This design was run with modified .lib files in place of the original ASAP7 PDK's. Gate delays, capacitances and power were changed (see the excerpt below), so these are not the results of the original ASAP7. The PDK's .lef, .gds and wire RC files are unchanged.

`src/rtl/mbist_march_ctrl.sv`:
```
`default_nettype none
// ============================================================================
// mbist_march_ctrl : March C- memory BIST controller with a 2-cycle read compare
// Build option: MBIST_STOP_ON_FAIL_EN halts the test on the first mismatch.
// Revision: 1.0
// ============================================================================
module mbist_march_ctrl #(
  parameter int DATA_WIDTH = 8,
  parameter int ADDR_WIDTH = 4,
  parameter int CAPACITY   = 15
) (
  input  logic                  clk,
  input  logic                  rst,
  input  logic                  start,
  output logic                  busy,
  output logic                  done,
  output logic                  fail,
  output logic [ADDR_WIDTH-1:0] fail_addr,
  output logic [DATA_WIDTH-1:0] fail_syndrome,
  output logic [7:0]            err_count,
  output logic                  mem_write_read,
  output logic [ADDR_WIDTH-1:0] mem_address,
  output logic [DATA_WIDTH-1:0] mem_wdata,
  input  logic [DATA_WIDTH-1:0] mem_rdata
);

  typedef enum logic [2:0] {
    S_IDLE  = 3'd0,
    S_SETUP = 3'd1,
    S_RUN   = 3'd2,
    S_DRAIN = 3'd3,
    S_DONE  = 3'd4
  } state_t;

  localparam logic [2:0] c_m0 = 3'd0;
  localparam logic [2:0] c_m1 = 3'd1;
  localparam logic [2:0] c_m2 = 3'd2;
  localparam logic [2:0] c_m3 = 3'd3;
  localparam logic [2:0] c_m4 = 3'd4;
  localparam logic [2:0] c_m5 = 3'd5;

  localparam logic [ADDR_WIDTH-1:0] c_last_addr = ADDR_WIDTH'(CAPACITY);
  localparam logic [ADDR_WIDTH-1:0] c_addr_zero = '0;
  localparam logic [ADDR_WIDTH-1:0] c_addr_one  = ADDR_WIDTH'(1);
  localparam logic [DATA_WIDTH-1:0] c_zeros     = '0;
  localparam logic [DATA_WIDTH-1:0] c_ones      = '1;

  state_t                  r_state;
  logic [2:0]              r_elem;
  logic                    r_rd_issue;
  logic                    r_drain;
  logic                    r_p1_valid;
  logic [ADDR_WIDTH-1:0]   r_p1_addr;
  logic [DATA_WIDTH-1:0]   r_p1_exp;
  logic                    r_p2_valid;
  logic [ADDR_WIDTH-1:0]   r_p2_addr;
  logic [DATA_WIDTH-1:0]   r_p2_exp;

  logic [2:0]              w_elem_next;
  logic                    w_desc;
  logic                    w_at_last;
  logic                    w_addr_done;
  logic [ADDR_WIDTH-1:0]   w_next_addr;
  logic                    w_mismatch;
  logic [7:0]              w_err_next;

  function automatic logic elem_desc(input logic [2:0] e);
    return (e == c_m3) || (e == c_m4);
  endfunction

  function automatic logic [ADDR_WIDTH-1:0] elem_first(input logic [2:0] e);
    return elem_desc(e) ? c_last_addr : c_addr_zero;
  endfunction

  function automatic logic [ADDR_WIDTH-1:0] elem_final(input logic [2:0] e);
    return elem_desc(e) ? c_addr_zero : c_last_addr;
  endfunction

  function automatic logic [DATA_WIDTH-1:0] elem_wval(input logic [2:0] e);
    return ((e == c_m1) || (e == c_m3)) ? c_ones : c_zeros;
  endfunction

  // Value the element's reads expect: what the preceding element left behind.
  function automatic logic [DATA_WIDTH-1:0] elem_exp(input logic [2:0] e);
    return ((e == c_m2) || (e == c_m4)) ? c_ones : c_zeros;
  endfunction

  assign w_elem_next = r_elem + 3'd1;
  assign w_desc      = elem_desc(r_elem);
  assign w_at_last   = (mem_address == elem_final(r_elem));
  assign w_next_addr = w_desc ? (mem_address - c_addr_one) : (mem_address + c_addr_one);
  // An address is finished after its write (M0..M4) or its only read (M5).
  assign w_addr_done = (r_elem == c_m5) || mem_write_read;
  assign w_mismatch  = r_p2_valid && (mem_rdata != r_p2_exp);
  assign w_err_next  = (err_count == 8'hFF) ? 8'hFF : (err_count + 8'd1);

  always_ff @(posedge clk or posedge rst) begin
    if (rst) begin
      r_state        <= S_IDLE;
      r_elem         <= c_m0;
      r_rd_issue     <= 1'b0;
      r_drain        <= 1'b0;
      r_p1_valid     <= 1'b0;
      r_p1_addr      <= '0;
      r_p1_exp       <= '0;
      r_p2_valid     <= 1'b0;
      r_p2_addr      <= '0;
      r_p2_exp       <= '0;
      busy           <= 1'b0;
      done           <= 1'b0;
      fail           <= 1'b0;
      fail_addr      <= '0;
      fail_syndrome  <= '0;
      err_count      <= 8'd0;
      mem_write_read <= 1'b0;
      mem_address    <= '0;
      mem_wdata      <= '0;
    end else begin
      r_p1_valid <= r_rd_issue;
      r_p1_addr  <= mem_address;
      r_p1_exp   <= elem_exp(r_elem);
      r_p2_valid <= r_p1_valid;
      r_p2_addr  <= r_p1_addr;
      r_p2_exp   <= r_p1_exp;

      if (w_mismatch) begin
        err_count <= w_err_next;
        if (!fail) begin
          fail          <= 1'b1;
          fail_addr     <= r_p2_addr;
          fail_syndrome <= mem_rdata ^ r_p2_exp;
        end
      end

      case (r_state)
        S_IDLE, S_DONE: begin
          if (start) begin
            r_state        <= S_SETUP;
            r_elem         <= c_m0;
            r_rd_issue     <= 1'b0;
            busy           <= 1'b1;
            done           <= 1'b0;
            fail           <= 1'b0;
            fail_addr      <= '0;
            fail_syndrome  <= '0;
            err_count      <= 8'd0;
            mem_write_read <= 1'b0;
            mem_address    <= elem_first(c_m0);
            mem_wdata      <= elem_wval(c_m0);
          end
        end

        S_SETUP: begin
          r_state        <= S_RUN;
          mem_write_read <= (r_elem == c_m0);
          r_rd_issue     <= (r_elem != c_m0);
        end

        S_RUN: begin
          if (w_addr_done) begin
            if (w_at_last) begin
              mem_write_read <= 1'b0;
              r_rd_issue     <= 1'b0;
              if (r_elem == c_m5) begin
                r_state <= S_DRAIN;
                r_drain <= 1'b0;
              end else begin
                r_state     <= S_SETUP;
                r_elem      <= w_elem_next;
                mem_address <= elem_first(w_elem_next);
                if (w_elem_next != c_m5) begin
                  mem_wdata <= elem_wval(w_elem_next);
                end
              end
            end else begin
              mem_address    <= w_next_addr;
              mem_write_read <= (r_elem == c_m0);
              r_rd_issue     <= (r_elem != c_m0);
            end
          end else begin
            mem_write_read <= 1'b1;
            r_rd_issue     <= 1'b0;
          end
        end

        S_DRAIN: begin
          if (r_drain) begin
            r_state <= S_DONE;
            busy    <= 1'b0;
            done    <= 1'b1;
          end else begin
            r_drain <= 1'b1;
          end
        end

        default: begin
          r_state <= S_IDLE;
        end
      endcase

`ifdef MBIST_STOP_ON_FAIL_EN
      // Abort on the first mismatch and flush younger reads so only it is counted.
      if (w_mismatch) begin
        r_state        <= S_DONE;
        busy           <= 1'b0;
        done           <= 1'b1;
        mem_write_read <= 1'b0;
        r_rd_issue     <= 1'b0;
        r_p1_valid     <= 1'b0;
        r_p2_valid     <= 1'b0;
      end
`else
`endif
    end
  end

endmodule
`default_nettype wire
```
`config.mk`:
```
export PLATFORM = asap7
export DESIGN_NAME = mbist_march_ctrl
export DESIGN_NICKNAME = d
export VERILOG_FILES = /design/src/rtl/mbist_march_ctrl.sv
export SDC_FILE = /design/constraint.sdc
export NUM_CORES = 1
export LEC_CHECK = 0
export BUFFER_PORTS_ARGS = -buffer_cell BUFx2_ASAP7_75t_R
export CAP_MARGIN = 5
export CELL_PAD_IN_SITES_DETAIL_PLACEMENT = 1
export CELL_PAD_IN_SITES_GLOBAL_PLACEMENT = 1
export CORE_MARGIN = 1
export CORE_UTILIZATION = 44
export CORNER = WC
export DETAILED_ROUTE_END_ITERATION = 6
export GPL_ROUTABILITY_DRIVEN = 0
export HOLD_SLACK_MARGIN = 3.0
export MAX_ROUTING_LAYER = M5
export PLACE_DENSITY_LB_ADDON = 0.1
export SETUP_SLACK_MARGIN = 2.0
export SLEW_MARGIN = 10
export SYNTH_ARGS = -nofsm -noshare
export SYNTH_HDL_FRONTEND = slang
export SYNTH_SLANG_ARGS = --single-unit
export WC_NLDM_LIB_FILES = /design/modified/asap7sc7p5t_AO_RVT_SS_nldm_211120.lib /design/modified/asap7sc7p5t_INVBUF_RVT_SS_nldm_220122.lib /design/modified/asap7sc7p5t_OA_RVT_SS_nldm_211120.lib /design/modified/asap7sc7p5t_SIMPLE_RVT_SS_nldm_211120.lib /design/modified/asap7sc7p5t_SEQ_RVT_SS_nldm_220123.lib
```
`constraint.sdc`:
```
# times in ps, capacitances in fF
create_clock -name clk -period 655 [get_ports clk]
set_input_delay 131 -clock clk [delete_from_list [all_inputs] [get_ports clk]]
set_output_delay 131 -clock clk [all_outputs]
set_load 5 [all_outputs]
```
`asap7_excerpts/config.mk`:
```
# Excerpt of asap7/config.mk
# A value set with ?= is a default, which the design's own settings replace.
export DONT_USE_CELLS          = *x1p*_ASAP7* *xp*_ASAP7*
export DONT_USE_CELLS          += SDF* ICG*
export IO_PLACER_H             ?= M4
export IO_PLACER_V             ?= M5
export PLACE_DENSITY ?= 0.60
export MIN_ROUTING_LAYER       ?= M2
export MIN_CLK_ROUTING_LAYER   ?= M4
export MAX_ROUTING_LAYER       ?= M7
```
`asap7_excerpts/tech.lef`:
```
# Excerpt of asap7/lef/asap7_tech_1x_201209.lef
LAYER M2
  TYPE ROUTING ;
  DIRECTION HORIZONTAL ;
  WIDTH 0.018 ;
  PITCH 0.045 0.036 ;
END M2
LAYER M3
  TYPE ROUTING ;
  DIRECTION VERTICAL ;
  PITCH 0.036 ;
  WIDTH 0.018 ;
END M3
LAYER M4
  TYPE ROUTING ;
  DIRECTION HORIZONTAL ;
  PITCH 0.048 ;
  WIDTH 0.024 ;
END M4
LAYER M5
  TYPE ROUTING ;
  DIRECTION VERTICAL ;
  PITCH 0.048 ;
  WIDTH 0.024 ;
END M5
LAYER M6
  TYPE ROUTING ;
  DIRECTION HORIZONTAL ;
  PITCH 0.064 ;
  WIDTH 0.032 ;
END M6
LAYER M7
  TYPE ROUTING ;
  DIRECTION VERTICAL ;
  PITCH 0.064 ;
  WIDTH 0.032 ;
  TYPE ROUTING ;
  DIRECTION VERTICAL ;
END M7
# Excerpt of asap7/lef/asap7sc7p5t_28_R_1x_220121a.lef
SITE asap7sc7p5t
  CLASS CORE ;
  SIZE 0.054 BY 0.270 ;
END asap7sc7p5t
```
`asap7_excerpts/setRC.tcl`:
```
# Excerpt of asap7/setRC.tcl
# kohm/um and fF/um, for estimates until the routed wires are extracted.
set_layer_rc -layer M2 -resistance 4.62311E-02 -capacitance 1.84542E-01
set_layer_rc -layer M3 -resistance 3.63251E-02 -capacitance 1.53955E-01
set_layer_rc -layer M4 -resistance 2.03083E-02 -capacitance 1.89434E-01
set_layer_rc -layer M5 -resistance 1.93005E-02 -capacitance 1.71593E-01
set_layer_rc -layer M6 -resistance 1.18619E-02 -capacitance 1.76146E-01
set_layer_rc -layer M7 -resistance 1.25311E-02 -capacitance 1.47030E-01
set_wire_rc -signal -resistance 3.23151E-02 -capacitance 1.73323E-01
set_wire_rc -clock -resistance 5.13971E-02 -capacitance 1.44549E-01
```
`asap7_excerpts/modified/cells.lib`:
```
/* modified .lib (not the original values) */
/* An excerpt, not the whole library; the values are the modified ones that the flow read. Cells:
   for some kinds of gate, the type with the most instances after synthesis of the first run. Some
   cells of the worst setup path after synthesis of the first run are included. Delay tables are
   given for some arcs of that path, cut to the rows and columns near its slews and loads. Where
   several tables fit an arc's edges, the slowest sets its delay; tables that set no delay on this
   path are left out. The other tables are samples, cut to their first index points. Units and
   nominal conditions, the same in each file, are given once. Other cells, attributes and tables are
   omitted. */
/* /design/modified/asap7sc7p5t_AO_RVT_SS_nldm_211120.lib (modified) */
library (asap7sc7p5t_AO_RVT_SS_nldm_211120) {
  delay_model : table_lookup;
  capacitive_load_unit (1,ff);
  leakage_power_unit : "1pW";
  time_unit : "1ps";
  voltage_unit : "1V";
  nom_voltage : 0.63;
  lu_table_template (delay_template_7x7_x1) {
    variable_1 : input_net_transition;
    variable_2 : total_output_net_capacitance;
  }
  cell (AO21x1_ASAP7_75t_R) {
    area : 0.08748;
    leakage_power () {
      value : 3861.28;
    }
    pin (Y) {
      direction : output;
      function : "(A1 * A2) + (B)";
      max_capacitance : 46.08;
    }
    pin (A1) {
      direction : input;
      capacitance : 0.39617;
    }
    pin (A2) {
      direction : input;
      capacitance : 0.406754;
    }
    pin (B) {
      direction : input;
      capacitance : 0.407439;
    }
  }
  cell (AO32x1_ASAP7_75t_R) {
    area : 0.11664;
    pin (Y) {
      direction : output;
      function : "(A1 * A2 * A3) + (B1 * B2)";
      max_capacitance : 46.08;
      timing () {
        related_pin : "A3";
        timing_sense : positive_unate;
        timing_type : combinational;
        when : "(A1 * A2 * B1 * !B2)";
        cell_rise (delay_template_7x7_x1) {
          index_1 ("20, 40, 80");
          index_2 ("0.72, 1.44");
          values ( \
            "29.383, 34.1064", \
            "32.4194, 37.151", \
            "37.337, 42.1982" \
          );
        }
      }
    }
    pin (A1) {
      direction : input;
      capacitance : 0.359573;
    }
    pin (A2) {
      direction : input;
      capacitance : 0.294798;
    }
    pin (A3) {
      direction : input;
      capacitance : 0.331989;
    }
    pin (B1) {
      direction : input;
      capacitance : 0.319852;
    }
    pin (B2) {
      direction : input;
      capacitance : 0.287282;
    }
  }
}
/* /design/modified/asap7sc7p5t_INVBUF_RVT_SS_nldm_220122.lib (modified) */
library (asap7sc7p5t_INVBUF_RVT_SS_nldm_211120) {
  lu_table_template (delay_template_7x7_x1) {
    variable_1 : input_net_transition;
    variable_2 : total_output_net_capacitance;
  }
  power_lut_template (power_template_7x7_x1) {
    variable_1 : input_transition_time;
    variable_2 : total_output_net_capacitance;
  }
  cell (BUFx2_ASAP7_75t_R) {
    area : 0.0729;
    leakage_power () {
      value : 4582.74;
    }
    pin (Y) {
      direction : output;
      function : "A";
      max_capacitance : 92.16;
    }
    pin (A) {
      direction : input;
      capacitance : 0.48624;
    }
  }
  cell (BUFx3_ASAP7_75t_R) {
    area : 0.08748;
    pin (Y) {
      direction : output;
      function : "A";
      max_capacitance : 92.16;
      timing () {
        related_pin : "A";
        timing_sense : positive_unate;
        timing_type : combinational;
        cell_rise (delay_template_7x7_x1) {
          index_1 ("5, 10, 20");
          index_2 ("1.44, 2.88");
          values ( \
            "18.3705, 21.5792", \
            "19.8771, 23.0721", \
            "23.0716, 26.2455" \
          );
        }
      }
    }
    pin (A) {
      direction : input;
      capacitance : 0.564199;
    }
  }
  cell (INVx1_ASAP7_75t_R) {
    area : 0.04374;
    leakage_power () {
      value : 1562.82;
    }
    pin (Y) {
      direction : output;
      function : "!A";
      max_capacitance : 46.08;
      timing () {
        related_pin : "A";
        timing_sense : negative_unate;
        timing_type : combinational;
        cell_rise (delay_template_7x7_x1) {
          index_1 ("5, 10");
          index_2 ("0.72, 1.44, 2.88");
          values ( \
            "9.43923, 13.8921, 22.6848", \
            "11.1202, 15.6038, 24.4065" \
          );
        }
      }
      internal_power () {
        related_pin : "A";
        rise_power (power_template_7x7_x1) {
          index_1 ("5, 10, 20");
          index_2 ("0.72, 1.44, 2.88");
          values ( \
            "0.0632797, 0.0642566, 0.0649511", \
            "0.0614708, 0.0628632, 0.0636818", \
            "0.0593981, 0.0603608, 0.0613866" \
          );
        }
      }
    }
    pin (A) {
      direction : input;
      capacitance : 0.630855;
    }
  }
}
/* /design/modified/asap7sc7p5t_OA_RVT_SS_nldm_211120.lib (modified) */
library (asap7sc7p5t_OA_RVT_SS_nldm_211120) {
  lu_table_template (delay_template_7x7_x1) {
    variable_1 : input_net_transition;
    variable_2 : total_output_net_capacitance;
  }
  cell (OA211x2_ASAP7_75t_R) {
    area : 0.11664;
    leakage_power () {
      value : 4422.1;
    }
    pin (Y) {
      direction : output;
      function : "(A1 * B * C) + (A2 * B * C)";
      max_capacitance : 92.16;
      timing () {
        related_pin : "A1";
        timing_sense : positive_unate;
        timing_type : combinational;
        cell_rise (delay_template_7x7_x1) {
          index_1 ("5, 10");
          index_2 ("1.44, 2.88");
          values ( \
            "37.0772, 43.4712", \
            "38.437, 44.8153" \
          );
        }
      }
    }
    pin (A1) {
      direction : input;
      capacitance : 0.470619;
    }
    pin (A2) {
      direction : input;
      capacitance : 0.500659;
    }
    pin (B) {
      direction : input;
      capacitance : 0.37954;
    }
    pin (C) {
      direction : input;
      capacitance : 0.390162;
    }
  }
}
/* /design/modified/asap7sc7p5t_SIMPLE_RVT_SS_nldm_211120.lib (modified) */
library (asap7sc7p5t_SIMPLE_RVT_SS_nldm_211120) {
  lu_table_template (delay_template_7x7_x1) {
    variable_1 : input_net_transition;
    variable_2 : total_output_net_capacitance;
  }
  power_lut_template (power_template_7x7_x1) {
    variable_1 : input_transition_time;
    variable_2 : total_output_net_capacitance;
  }
  cell (AND2x2_ASAP7_75t_R) {
    area : 0.08748;
    pin (Y) {
      direction : output;
      function : "(A * B)";
      max_capacitance : 92.16;
      timing () {
        related_pin : "B";
        timing_sense : positive_unate;
        timing_type : combinational;
        cell_rise (delay_template_7x7_x1) {
          index_1 ("40, 80, 160");
          index_2 ("1.44, 2.88");
          values ( \
            "46.9854, 53.7575", \
            "58.0423, 65.0143", \
            "73.2434, 80.4972" \
          );
        }
      }
    }
    pin (A) {
      direction : input;
      capacitance : 0.375897;
    }
    pin (B) {
      direction : input;
      capacitance : 0.411926;
    }
  }
  cell (AND3x1_ASAP7_75t_R) {
    area : 0.08748;
    leakage_power () {
      value : 2548.18;
    }
    pin (Y) {
      direction : output;
      function : "(A * B * C)";
      max_capacitance : 46.08;
    }
    pin (A) {
      direction : input;
      capacitance : 0.460881;
    }
    pin (B) {
      direction : input;
      capacitance : 0.429352;
    }
    pin (C) {
      direction : input;
      capacitance : 0.428688;
    }
  }
  cell (FAx1_ASAP7_75t_R) {
    area : 0.20412;
    leakage_power () {
      value : 5029.62;
    }
    pin (CON) {
      direction : output;
      function : "(!A * !B) + (!A * !CI) + (!B * !CI)";
      max_capacitance : 46.08;
      timing () {
        related_pin : "A";
        timing_sense : negative_unate;
        timing_type : combinational;
        cell_rise (delay_template_7x7_x1) {
          index_1 ("5, 10");
          index_2 ("0.72, 1.44, 2.88");
          values ( \
            "35.6996, 47.1203, 69.7698", \
            "37.785, 49.2406, 71.9443" \
          );
        }
      }
    }
    pin (SN) {
      direction : output;
      function : "(A * B * !CI) + (A * !B * CI) + (!A * B * CI) + (!A * !B * !CI)";
      max_capacitance : 46.08;
    }
    pin (A) {
      direction : input;
      capacitance : 1.36195;
    }
    pin (B) {
      direction : input;
      capacitance : 1.49021;
    }
    pin (CI) {
      direction : input;
      capacitance : 1.13084;
    }
  }
  cell (NAND2x1_ASAP7_75t_R) {
    area : 0.08748;
    leakage_power () {
      value : 1438.06;
    }
    pin (Y) {
      direction : output;
      function : "(!A) + (!B)";
      max_capacitance : 46.08;
      internal_power () {
        related_pin : "B";
        rise_power (power_template_7x7_x1) {
          index_1 ("5, 10");
          index_2 ("0.72, 1.44, 2.88");
          values ( \
            "0.179607, 0.185225, 0.189312", \
            "0.172231, 0.179265, 0.184137" \
          );
        }
      }
    }
    pin (A) {
      direction : input;
      capacitance : 0.776915;
    }
    pin (B) {
      direction : input;
      capacitance : 0.776533;
    }
  }
  cell (NAND2x2_ASAP7_75t_R) {
    area : 0.1458;
    pin (Y) {
      direction : output;
      function : "(!A) + (!B)";
      max_capacitance : 92.16;
      timing () {
        related_pin : "A";
        timing_sense : negative_unate;
        timing_type : combinational;
        cell_rise (delay_template_7x7_x1) {
          index_1 ("40, 80, 160");
          index_2 ("1.44, 2.88, 5.76");
          values ( \
            "28.2562, 34.0509, 44.1381", \
            "37.9636, 45.942, 58.9367", \
            "51.6415, 62.5093, 80.1732" \
          );
        }
      }
    }
    pin (A) {
      direction : input;
      capacitance : 1.50462;
    }
    pin (B) {
      direction : input;
      capacitance : 1.6052;
    }
  }
  cell (NOR2x1_ASAP7_75t_R) {
    area : 0.08748;
    leakage_power () {
      value : 3029.67;
    }
    pin (Y) {
      direction : output;
      function : "(!A * !B)";
      max_capacitance : 46.08;
    }
    pin (A) {
      direction : input;
      capacitance : 0.799174;
    }
    pin (B) {
      direction : input;
      capacitance : 0.812306;
    }
  }
  cell (NOR2x2_ASAP7_75t_R) {
    area : 0.1458;
    pin (Y) {
      direction : output;
      function : "(!A * !B)";
      max_capacitance : 92.16;
      timing () {
        related_pin : "B";
        timing_sense : negative_unate;
        timing_type : combinational;
        cell_fall (delay_template_7x7_x1) {
          index_1 ("40, 80, 160");
          index_2 ("2.88, 5.76");
          values ( \
            "27.8098, 36.4861", \
            "37.8382, 49.8225", \
            "52.1124, 68.8669" \
          );
        }
      }
    }
    pin (A) {
      direction : input;
      capacitance : 1.53861;
    }
    pin (B) {
      direction : input;
      capacitance : 1.63814;
    }
  }
  cell (OR3x1_ASAP7_75t_R) {
    area : 0.08748;
    leakage_power () {
      value : 1550.24;
    }
    pin (Y) {
      direction : output;
      function : "(A) + (B) + (C)";
      max_capacitance : 46.08;
    }
    pin (A) {
      direction : input;
      capacitance : 0.444835;
    }
    pin (B) {
      direction : input;
      capacitance : 0.413831;
    }
    pin (C) {
      direction : input;
      capacitance : 0.414253;
    }
  }
  cell (OR5x1_ASAP7_75t_R) {
    area : 0.11664;
    pin (Y) {
      direction : output;
      function : "(A) + (B) + (C) + (D) + (E)";
      max_capacitance : 46.08;
      timing () {
        related_pin : "D";
        timing_sense : positive_unate;
        timing_type : combinational;
        cell_fall (delay_template_7x7_x1) {
          index_1 ("20, 40");
          index_2 ("1.44, 2.88, 5.76");
          values ( \
            "84.489, 96.3498, 115.492", \
            "87.9722, 99.8248, 118.98" \
          );
        }
      }
    }
    pin (A) {
      direction : input;
      capacitance : 0.391277;
    }
    pin (B) {
      direction : input;
      capacitance : 0.352139;
    }
    pin (C) {
      direction : input;
      capacitance : 0.350887;
    }
    pin (D) {
      direction : input;
      capacitance : 0.351924;
    }
    pin (E) {
      direction : input;
      capacitance : 0.382053;
    }
  }
  cell (TIEHIx1_ASAP7_75t_R) {
    area : 0.04374;
    leakage_power () {
      value : 1.73792;
    }
    pin (H) {
      direction : output;
      function : "1";
    }
  }
  cell (XNOR2x2_ASAP7_75t_R) {
    area : 0.16038;
    leakage_power () {
      value : 6625.52;
    }
    pin (Y) {
      direction : output;
      function : "(A * B) + (!A * !B)";
      max_capacitance : 92.16;
      timing () {
        related_pin : "A";
        timing_sense : positive_unate;
        timing_type : combinational;
        when : "B";
        cell_rise (delay_template_7x7_x1) {
          index_1 ("5, 10, 20");
          index_2 ("1.44, 2.88, 5.76");
          values ( \
            "23.8472, 28.2482, 35.8523", \
            "24.8368, 29.2394, 36.8443", \
            "26.7874, 31.1819, 38.7892" \
          );
        }
      }
    }
    pin (A) {
      direction : input;
      capacitance : 0.857081;
    }
    pin (B) {
      direction : input;
      capacitance : 0.815851;
    }
  }
}
/* /design/modified/asap7sc7p5t_SEQ_RVT_SS_nldm_220123.lib (modified) */
library (asap7sc7p5t_SEQ_RVT_SS_nldm_220123) {
  lu_table_template (delay_template_7x7) {
    variable_1 : input_net_transition;
    variable_2 : total_output_net_capacitance;
  }
  power_lut_template (passive_power_template_7x1) {
    variable_1 : input_transition_time;
  }
  cell (DFFASRHQNx1_ASAP7_75t_R) {
    area : 0.37908;
    leakage_power () {
      value : 6126.72;
    }
    pin (QN) {
      direction : output;
      function : "IQN";
      max_capacitance : 46.08;
      timing () {
        related_pin : "CLK";
        timing_sense : non_unate;
        timing_type : rising_edge;
        cell_fall (delay_template_7x7) {
          index_1 ("5, 10");
          index_2 ("1.44, 2.88, 5.76, 11.52");
          values ( \
            "88.8014, 102.855, 123.2, 155.539", \
            "90.6361, 104.692, 125.023, 157.398" \
          );
        }
      }
    }
    pin (CLK) {
      direction : input;
      capacitance : 0.321147;
      internal_power () {
        when : "(!D * !RESETN * !SETN * !QN)";
        rise_power (passive_power_template_7x1) {
          index_1 ("5, 10, 20");
          values ( \
            "0.195287, 0.19384, 0.19155" \
          );
        }
      }
    }
    pin (D) {
      direction : input;
      capacitance : 0.39058;
    }
    pin (RESETN) {
      direction : input;
      capacitance : 0.520979;
    }
    pin (SETN) {
      direction : input;
      capacitance : 0.759543;
    }
    ff (IQN,IQNN) {
      clear : "!SETN";
      clocked_on : "CLK";
      next_state : "!D";
      preset : "!RESETN";
    }
  }
}
```
(results with the modified .lib)
The excerpt's cells in the synthesized netlist of the first run
Instances and area: DFFASRHQNx1 (number 49, area 18.575 µm²); INVx1 (number 49, area 2.143 µm²); NAND2x1 (number 25, area 2.187 µm²); BUFx2 (number 22, area 1.604 µm²); OR3x1 (number 21, area 1.837 µm²); OA211x2 (number 15, area 1.750 µm²); AND3x1 (number 13, area 1.137 µm²); XNOR2x2 (number 10, area 1.604 µm²); AND2x2 (number 10, area 0.875 µm²); NOR2x1 (number 9, area 0.787 µm²); AO21x1 (number 8, area 0.700 µm²); AO32x1 (number 7, area 0.816 µm²); BUFx3 (number 7, area 0.612 µm²); OR5x1 (number 5, area 0.583 µm²); FAx1 (number 1, area 0.204 µm²); NAND2x2 (number 1, area 0.146 µm²); NOR2x2 (number 1, area 0.146 µm²); TIEHIx1 (number 1, area 0.044 µm²); other types (25) (number 58, area 7.480 µm²); all cells (number 312, area 43.230 µm²).

Cell delays on the worst setup path before layout of the first run
OpenSTA, ideal clock, no wires.

Kind: register -> register. Clock arrival at the launching flip-flop: 0.0 ps.

Arcs: DFFASRHQNx1 (pins CLK -> QN, edge in and out rise -> fall, slew at the input 0.0 ps, load capacitance 3.54 fF, cell delay 105.7 ps); NAND2x2 (pins A -> Y, edge in and out fall -> rise, slew at the input 65.6 ps, load capacitance 3.43 fF, cell delay 43.9 ps); NOR2x2 (pins B -> Y, edge in and out rise -> fall, slew at the input 49.7 ps, load capacitance 4.01 fF, cell delay 33.9 ps); OR5x1 (pins D -> Y, edge in and out fall -> fall, slew at the input 34.6 ps, load capacitance 2.39 fF, cell delay 94.9 ps); NAND3x1 (pins B -> Y, edge in and out fall -> rise, slew at the input 47.1 ps, load capacitance 2.76 fF, cell delay 48.5 ps); AND2x2 (pins B -> Y, edge in and out rise -> rise, slew at the input 63.4 ps, load capacitance 1.07 fF, cell delay 51.7 ps); AO32x1 (pins A3 -> Y, edge in and out rise -> rise, slew at the input 21.1 ps, load capacitance 0.56 fF, cell delay 28.5 ps); BUFx3 (pins A -> Y, edge in and out rise -> rise, slew at the input 15.7 ps, load capacitance 0.39 fF, cell delay 19.4 ps).

Arrival time: 426.6 ps. Required time: 623.0 ps. Setup slack: 196.3 ps.

(results with the modified .lib)
==> results.md, run 1 <==
- Status: complete, no violations
- Peak Freq: 2000 MHz
- Vias per cell: 6.23
- Pin count of the biggest net entering global routing: 50
- Worst-Skew Late Latency: 65 ps
- Vias: 2,854
- Nets@finish: 397
- Pleak: 874 nW
- Most frequent cells in the layout: BUFx2, DFFASRHQNx1, TIEHIx1
- Final Hold Viols: 0
- Die ar.: 142 um2
- CTS tree: done
- Post-Syn Instances: 312
- Peak VDD IR: 1.88 mV
- Synth cell types: 43
- Part of the cycle the worst path needs: 76.4%
- Final setup vio count: 0
- Post-synth top area cell: DFFASRHQNx1
- CP most frequent cell: XNOR2x2
- Clock sink total: 49
- Design Area, Final: 49.0 um2
- R2R depth: 8
- Crit path cell chain: INVx1 -> OR3x1 -> NAND2x1 -> FAx1 -> XNOR2x2 -> XNOR2x2 -> OR2x2 -> AO32x1
- Worst Path Arrival: 567 ps
- Total Wirelength: 797 um
- WP depth: 8
- PwrDens: 6630 nW/um2
- Nature of the critical path endpoint: flop
- Critical path's slowest cell: DFFASRHQNx1
- Worst rel slew slack: 22.5%
- HP Class: reg2reg
- Post-synthesis cell area: 43.2 um2
- Share of layout cells above drive strength 1: 32.9%
- Critical path endpoint: mem_address[2]$_DFFE_PP0P_
- N_diodes: 0
- Reg2Reg Setup Slack: 155 ps
- Kind of critical path: reg2reg
- Root cell of the clock tree: BUFx2
- Minimum clock period: 500 ps
- Min Hold Slack: 59.1 ps
- # Post-CTS Setup Buffers: 0
- Avg Cell Area, Syn: 0.139 um2
- Peak fanout along the critical path: 10
- M4 wire length: 48 um
- CTS Hold Bufs: 0
- M3 WL: 394 um
- CP bufs+invs: 1
- Std-Cell Rows: 36
- Highest metal used: M5
- Crit-path max cell delay: 144 ps
- Ys async rst share: 100%
- Vias in the first global route: 2,762
- RSZ-0062 raised after global routing: false
- Worst slew pin tran: 248 ps
- DR iter-0 viols: 71
- Slew Limit Fails: 0
- I/O Buffers: 46
- Flops & latches, synth: 49
- Die H: 11.9 um
- Synthesis-to-finish area growth: 13.5%
- Die X: 11.9 um
- IO Count: 47
- Setup crit start: r_elem[2]$_DFFE_PP0P_
- DRC viols: 0
- CP Data Required Time: 722 ps
- Wire per inst: 1.74 um
- Post-DP HPWL: 585 um
- Max cap viols: 0
- First-pass GRT wire length: 1.29 mm
- Synth warn: 1
- R2R Path Start: r_elem[2]$_DFFE_PP0P_
- Storage cell area: 18.6 um2
- Worst Skew: 6.73 ps
- CP startpoint kind: flop
- Post-synthesis sequential area ratio: 43.0%
- CTS resizes: 0
- WL M2: 324 um
- First drt pass iteration count: 4
- Placed inst area: 48.4 um2
- RR Endpoint: mem_address[2]$_DFFE_PP0P_
- Tot GR Track Use: 9.09%
- Fill cells: 707
- Total CTS buffers: 5
- Yosys top cell area share: 43.0%
- Area of the multi-input gates: 19.5 um2
- Initial Utilization: 45.0%
- GR Overflow Total: 0
- Ys flop type: DFFASRHQNx1
- TNS Setup: 0 ps
- Clk buf depth: 2
- Placeable Area: 96.1 um2
- CTS H-tree depth: 2
- CP delay by family, top: flip-flops
- Most common cell after layout, fill and taps aside: BUFx2
- Antenna viol nets, final: 0
- CTS clk-pin slew, worst paths: 46 ps
- Synth top area cells: DFFASRHQNx1, NAND2x1, INVx1
==> Yosys cell counts (2+ instances only) <==
master,n
DFFASRHQNx1,49
INVx1,49
NAND2x1,25
BUFx2,22
OR3x1,21
OA211x2,15
AND3x1,13
OA21x2,11
AND2x2,10
XNOR2x2,10
NOR2x1,9
OR2x2,9
AO21x1,8
AO32x1,7
BUFx3,7
OAI21x1,6
OR5x1,5
OR4x1,4
AOI21x1,3
AOI211x1,2
AOI22x1,2
BUFx6f,2
NAND3x1,2
OA31x2,2
==> metal layers <==
| metal | track usage (%) | vias up |
|---|---|---|
| M4 | 1.88 | 30 |
| M3 | 14.3 | 92 |
| M6 | - | 0 |
| M5 | 1.92 | 0 |
| M2 | 15.9 | 1611 |
| M1 | - | 1121 |
| M7 | - | - |
==> layout make-up <==
type                       count  area share [%]
timing repair buffer          50            7.55
sequential                    49            37.9
tap                           72            4.28
tie                           49            4.37
inverter                      51            4.76
clock buffer                   8            1.37
multi-input combinational    179            39.8
==> cell families after synthesis <==
| family | count (synthesis) | synth area share (%) |
|---|---|---|
| flip-flops | 49 | 43.0 |
| buffers and inverters | 83 | 11.8 |
| other | 1 | 0.101 |
| AND/OR/NAND/NOR | 103 | 22.3 |
| XOR/XNOR | 10 | 3.71 |
| adder cells (fa/ha/maj) | 1 | 0.472 |
| AO/OA/AOI/OAI | 65 | 18.7 |
==> per-stage QoR <==
stage	setup slack (ps)	utilization (%)	power, mW	instances
after floorplan	196	-	0.281	360
after global placement	170	50.4	0.296	450
after detailed placement	158	50.4	0.298	450
after CTS	157	51.1	0.329	458
after global routing	139	51.1	0.341	458
final	155	51.1	0.325	458
==> sequential cells by signal (all words and copies together), names as in the netlist, 3 cells and up <==
register	count
r_elem	3
mem_address	4
r_state	3
r_p1_addr	4
fail_addr	4
fail_syndrome	8
err_count	8
r_p2_addr	4
==> worst min path at each step <==
stage	start	endpoint	slack, ps	cells past startpoint
2_1_floorplan	r_p1_addr[0]$_DFF_PP0_	r_p2_addr[0]$_DFF_PP0_	66	1
3_3_place_gp	r_p1_addr[0]$_DFF_PP0_	r_p2_addr[0]$_DFF_PP0_	66	1
3_5_place_dp	r_p1_valid$_DFF_PP0_	r_p2_valid$_DFF_PP0_	67	1
4_1_cts	r_p1_addr[2]$_DFF_PP0_	r_p2_addr[2]$_DFF_PP0_	60	1
5_1_grt	r_p1_addr[3]$_DFF_PP0_	r_p2_addr[3]$_DFF_PP0_	61	1
6_report	r_p1_addr[3]$_DFF_PP0_	r_p2_addr[3]$_DFF_PP0_	59	1
==> power breakdown <==
| group | total, mW | switching (mW) | leakage [nW] | internal [mW] |
|---|---|---|---|---|
| Clock | 0.0306 | 0.0176 | 22.9 | 0.0130 |
| Sequential | 0.109 | 0.0208 | 159 | 0.0881 |
| Combinational | 0.186 | 0.102 | 692 | 0.0830 |
| Total | 0.325 | 0.140 | 874 | 0.184 |
(Power assumes the default switching activity.)
==> inputs of run 2 (changes only) <==
clock period = 510 ps   (was 655 ps; I/O delays follow)
(results with the modified .lib)
==> run 2 against run 1 <==
Net effect:
- largest cell class unchanged
- total power grew 28%
- clock power grew 3%
- highest routed layer unchanged
- design area grew 0.68%
- count of clock-buffer cells in the layout shrank 2
==> results.md, run 2 (synthesis results as in run 1) <==
- Wire per inst: 1.71 um (-1.8%)
- Die ar.: 142 um2 (unchanged)
- CTS resizes: 0 (unchanged)
- Worst slew pin tran: 249 ps (+0.711 ps)
- DR iter-0 viols: 68 (-4.2%)
- Post-DP HPWL: 600 um (+2.5%)
- Worst Path Arrival: 505 ps (-62 ps)
- Clock share of power: 7.6% (-1.8 points)
- IO Count: 47 (unchanged)
- Status: complete, no violations
- Synthesis-to-finish area growth: 14.2%
- RSZ-0062 raised after global routing: false
- Clock sink total: 49 (unchanged)
- M4 wire length: 54 um (+13%)
- Nature of the critical path endpoint: flop
- Pleak: 891 nW (+1.9%)
- Crit-path max cell delay: 99 ps (-44 ps)
- CTS tree: done
- Tot GR Track Use: 9.32% (+0.23 points)
- Hold-critical path endpoint: r_p2_addr[3]$_DFF_PP0_
- CTS clk-pin slew, worst paths: 42 ps (-4 ps)
- Part of the cycle the worst path needs: 91.6% (+15 points)
- Internal: 0.237 mW (+29%)
- Logic gate share of total power: 59.9% (+2.9 points)
- First-pass GRT wire length: 1.32 mm (+2.1%)
- TNS Setup: 0 ps (unchanged)
- Peak fanout along the critical path: 11 (+1)
- Crit path cell chain: BUFx3 -> NAND2x2 -> NOR2x2 -> OR5x1 -> NAND3x1 -> AND2x2 -> AO32x1
- Critical path's slowest cell: OR5x1
- Final setup vio count: 0 (unchanged)
- Nets@finish: 403 (+1.5%)
- CTS Hold Bufs: 0 (unchanged)
- Kind of critical path: reg2reg
- Most frequent cells in the layout: BUFx2, INVx1, DFFASRHQNx1, TIEHIx1, NAND2x1
- Root cell of the clock tree: BUFx2
- RR Endpoint: mem_wdata[6]$_DFFE_PP0P_
- HP Class: reg2reg
- I/O Buffers: 46 (unchanged)
- GR Overflow Total: 0 (unchanged)
- CP Data Required Time: 548 ps (-173 ps)
- Sequential power share: 32.5% (-1.0 points)
- R2R depth: 7 (-1)
- PwrDens: 8460 nW/um2 (+28%)
- WL M2: 302 um (-6.8%)
- First drt pass iteration count: 3 (-1)
- Vias per cell: 6.20 (-0.53%)
- Vias: 2,870 (+0.56%)
- Non-filler cells, final: 463 (+1.1%)
- Top Registers: err_count (8), fail_syndrome (8)
- Total CTS buffers: 5 (unchanged)
- Highest metal used: M5
- M3 WL: 407 um (+3.3%)
- Placeable Area: 96.1 um2 (unchanged)
- Pin count of the biggest net entering global routing: 50 (unchanged)
- Switch share: 43.1% (about the same)
- Share of layout cells above drive strength 1: 33.5% (+0.60 points)
- Hold wc startpoint: r_p1_addr[3]$_DFF_PP0_
- Placed Cells: 456 (+1.3%)
- Switching pwr: 0.180 mW (+28%)
- # Post-CTS Setup Buffers: 0 (unchanged)
- CP delay by family, top: simple AND/OR/NAND/NOR gates
- Hold depth: 1 (unchanged)
- Die H: 11.9 um (unchanged)
- Std-Cell Rows: 36 (unchanged)
- CP bufs+invs: 1 (unchanged)
- Final Hold Viols: 0 (unchanged)
- CP startpoint kind: flop
- Slew Limit Fails: 0 (unchanged)
- CTS H-tree depth: 2 (unchanged)
- Die X: 11.9 um (unchanged)
- Antenna viol nets, final: 0 (unchanged)
- Clk buf depth: 2 (unchanged)
- Worst-Skew Late Latency: 65 ps (about the same)
- Total Wirelength: 791 um (-0.75%)
- Reg2Reg Setup Slack: 43 ps (-112 ps)
- Peak VDD IR: 2.26 mV (+20%)
- Worst Skew: 7.26 ps (+0.529 ps)
- Initial Utilization: 45.0% (unchanged)
- Vias in the first global route: 2,855 (+3.4%)
- DRC viols: 0 (unchanged)
- Peak Freq: 2140 MHz (+7.1%)
- R2R Path Start: r_elem[1]$_DFFE_PP0P_
- Max cap viols: 0 (unchanged)
- N_diodes: 0 (unchanged)
- Worst rel slew slack: 22.3% (-0.22 points)
- Minimum clock period: 467 ps (-33.2 ps)
- Most common cell after layout, fill and taps aside: BUFx2
run 2: area by class of cell:
cell class	count	area, um2
repair buffers	56	4.23
fillers	666	46.7
tie cells	49	2.14
clock buffers	6	0.437
well taps	72	2.10
multi-input cells	179	19.5
flip-flops and latches	49	18.6
inverters	51	2.33
clock inverters	1	0.0437
run 2: metrics by stage:
stage	utilization (%)	setup WS, ps	area (um2)	total power [mW]	hold slack, ps
final	51.4	42.9	49.4	0.418	59.4
after global routing	51.4	27.7	49.4	0.438	63.4
after CTS	51.4	44.7	49.4	0.422	61.1
after detailed placement	50.9	47.9	48.9	0.390	66.3
after global placement	50.9	54.6	48.9	0.388	65.6
after floorplan	-	51.3	45.3	0.361	65.5
run 2: how the worst max path moves through the flow:
stage / start / to / slack, ps / cells after the start
after floorplan: r_elem[1]$_DFFE_PP0P_ / mem_wdata[6]$_DFFE_PP0P_ / 51 / 7
final: r_elem[1]$_DFFE_PP0P_ / mem_wdata[6]$_DFFE_PP0P_ / 43 / 7
after global routing: r_elem[1]$_DFFE_PP0P_ / mem_wdata[6]$_DFFE_PP0P_ / 28 / 7
after CTS: r_elem[1]$_DFFE_PP0P_ / mem_wdata[6]$_DFFE_PP0P_ / 45 / 7
after global placement: r_elem[1]$_DFFE_PP0P_ / mem_wdata[6]$_DFFE_PP0P_ / 55 / 7
after detailed placement: r_elem[1]$_DFFE_PP0P_ / r_elem[1]$_DFFE_PP0P_ / 48 / 7
run 2: routing by layer:
layer,vias to the layer above,GRT usage [%]
M1,1132,-
M2,1599,15.8
M3,110,15.3
M4,29,1.82
M5,0,1.80
M6,0,-
M7,-,-
run 2: power by group through the flow:
stage | Clock (mW) | Combinational (mW) | Sequential (mW)
after CTS | 0.0330 | 0.253 | 0.136
after global placement | 0 | 0.250 | 0.138
after floorplan | 0 | 0.223 | 0.138
after detailed placement | 0 | 0.252 | 0.139
after global routing | 0.0350 | 0.264 | 0.139
final | 0.0316 | 0.251 | 0.136
==> inputs of run 3 (changes only) <==
clock period = 480 ps   (was 510 ps; I/O delays follow)
(results with the modified .lib)
==> run 3 against run 2 <==
Net effect:
- global-route usage increased by 0.093 points
- sequential power is 6% higher
- sequential share of layout area decreased by 0.20 points
- via count up 0.80%
==> results.md, run 3 (synthesis results as in run 1) <==
- M3 WL: 409 um (+0.49%)
- Worst rel slew slack: 21.3% (-1.0 points)
- Initial Utilization: 45.0% (unchanged)
- Vias per cell: 6.21 (+0.15%)
- Crit path cell chain: BUFx3 -> INVx2 -> OR5x1 -> AND3x1 -> NAND3x1 -> AND2x2 -> AO32x1
- # Post-CTS Setup Buffers: 0 (unchanged)
- Minimum clock period: 456 ps (-11.1 ps)
- Pin count of the biggest net entering global routing: 50 (unchanged)
- Part of the cycle the worst path needs: 95.0% (+3.4 points)
- Die H: 11.9 um (unchanged)
- Worst Skew: 6.31 ps (-0.943 ps)
- DR iter-0 viols: 19 (-72%)
- Nets@finish: 406 (+0.74%)
- Nature of the critical path endpoint: flop
- Final Hold Viols: 0 (unchanged)
- CTS clk-pin slew, worst paths: 44 ps (+3 ps)
- N_diodes: 0 (unchanged)
- CTS resizes: 0 (unchanged)
- IO Count: 47 (unchanged)
- Most frequent cells in the layout: BUFx2, INVx1, DFFASRHQNx1, TIEHIx1, NAND2x1
- Most common cell after layout, fill and taps aside: BUFx2
- CP startpoint kind: flop
- Worst slew pin tran: 252 ps (+3.33 ps)
- Wire per inst: 1.73 um (+1.5%)
- Top Registers: err_count (8), fail_syndrome (8)
- Worst Path Arrival: 494 ps (-12 ps)
- PwrDens: 8970 nW/um2 (+5.9%)
- Total CTS buffers: 5 (unchanged)
- Fill cells: 689 (+3.5%)
- Total Wirelength: 808 um (+2.1%)
- Vias in the first global route: 2,931 (+2.7%)
- Vias: 2,893 (+0.80%)
- Core Util, Final: 51.7% (+0.27 points)
- TNS Setup: 0 ps (unchanged)
- Share of layout cells above drive strength 1: 34.0% (+0.51 points)
- DRC viols: 0 (unchanged)
- CTS H-tree depth: 2 (unchanged)
- WL M2: 321 um (+6.3%)
- Min Hold Slack: 58.7 ps (-0.659 ps)
- Status: complete, no violations
- Critical path's slowest cell: DFFASRHQNx1
- Root cell of the clock tree: BUFx2
- Tot GR Track Use: 9.41% (+0.093 points)
- CTS Hold Bufs: 0 (unchanged)
- Total chip power: 0.445 mW (+6.5%)
- Antenna viol nets, final: 0 (unchanged)
- M4 wire length: 47 um (-13%)
- Worst-Skew Late Latency: 65 ps (about the same)
- I/O Buffers: 46 (unchanged)
- First drt pass iteration count: 2 (-1)
- CTS tree: done
- Die ar.: 142 um2 (unchanged)
- HP Class: reg2reg
- Peak fanout along the critical path: 10 (-1)
- Clk buf depth: 2 (unchanged)
- Post-DP HPWL: 604 um (+0.73%)
- Kind of critical path: reg2reg
- Die X: 11.9 um (unchanged)
- CP Data Required Time: 517 ps (-31 ps)
- RSZ-0062 raised after global routing: false
- Clock sink total: 49 (unchanged)
- Pleak: 915 nW (+2.7%)
- Std-Cell Rows: 36 (unchanged)
- Placeable Area: 96.1 um2 (unchanged)
- Slew Limit Fails: 0 (unchanged)
- Max cap viols: 0 (unchanged)
- Peak Freq: 2190 MHz (+2.4%)
- First-pass GRT wire length: 1.33 mm (+1.4%)
- Crit-path max cell delay: 107 ps (+7 ps)
- Synthesis-to-finish area growth: 14.8%
- GR Overflow Total: 0 (unchanged)
- Peak VDD IR: 2.98 mV (+32%)
- Final setup vio count: 0 (unchanged)
==> run 3: cell count changes in the layout (fill, tap and decap cells not counted) <==
cell / delta
BUFx3: +3
==> run 3: layer usage <==
metal  global-route usage, %  vias up  part of all wire (%)
M1                         -     1138                     -
M2                      15.7     1620                    40
M3                      15.5      105                    51
M4                      1.62       30                   5.8
M5                      2.22        0                   3.7
M6                         -        0                     0
M7                         -        -                     0
==> run 3: report_power, final <==
group | internal, mW | leakage, nW | total [mW] | switching [mW]
combinational | 0.120 | 741 | 0.267 | 0.147
clock | 0.0114 | 14.5 | 0.0342 | 0.0228
sequential | 0.120 | 159 | 0.144 | 0.0233
==> run 3: worst max-delay path, delay by kind of cell, from the launching register on <==
family,cells,cell delay [ps]
buffers and inverters,2,59
AO/OA/AOI/OAI,1,28
flip-flops,1,107
AND/OR/NAND/NOR,4,232
==> run 3: final timing paths <==
check | slack (ps) | start | cells past startpoint | endpoint
setup reg to reg | 24 | r_elem[0]$_DFFE_PP0P_ | 7 | r_elem[1]$_DFFE_PP0P_
hold reg to reg | 59 | r_p1_addr[3]$_DFF_PP0_ | 1 | r_p2_addr[3]$_DFF_PP0_
setup / recovery | 24 | r_elem[0]$_DFFE_PP0P_ | 7 | r_elem[1]$_DFFE_PP0P_
min in group asynchronous | 82 | rst | 2 | fail_syndrome[7]$_DFF_PP0_
max in group asynchronous | 339 | rst | 2 | mem_address[3]$_DFFE_PP0P_
hold / removal | 59 | r_p1_addr[3]$_DFF_PP0_ | 1 | r_p2_addr[3]$_DFF_PP0_
==> run 3: cell type report <==
type / count / area, um2 / share of cell area [%]
clock inverters: 1 / 0.0437 / 0.0881
inverters: 51 / 2.33 / 4.70
repair buffers: 59 / 4.49 / 9.05
clock buffers: 6 / 0.437 / 0.881
tie cells: 49 / 2.14 / 4.32
well taps: 72 / 2.10 / 4.23
multi-input cells: 179 / 19.5 / 39.3
flip-flops and latches: 49 / 18.6 / 37.4
==> run 3: per-stage QoR <==
stage | area, um2 | worst slack (ps) | cells
final | 49.6 | 23.9 | 466
after global placement | 49.2 | 37.7 | 459
after CTS | 49.6 | 24.5 | 466
after global routing | 49.6 | 15.1 | 466
after detailed placement | 49.2 | 31.8 | 459
after floorplan | 45.3 | 21.3 | 360
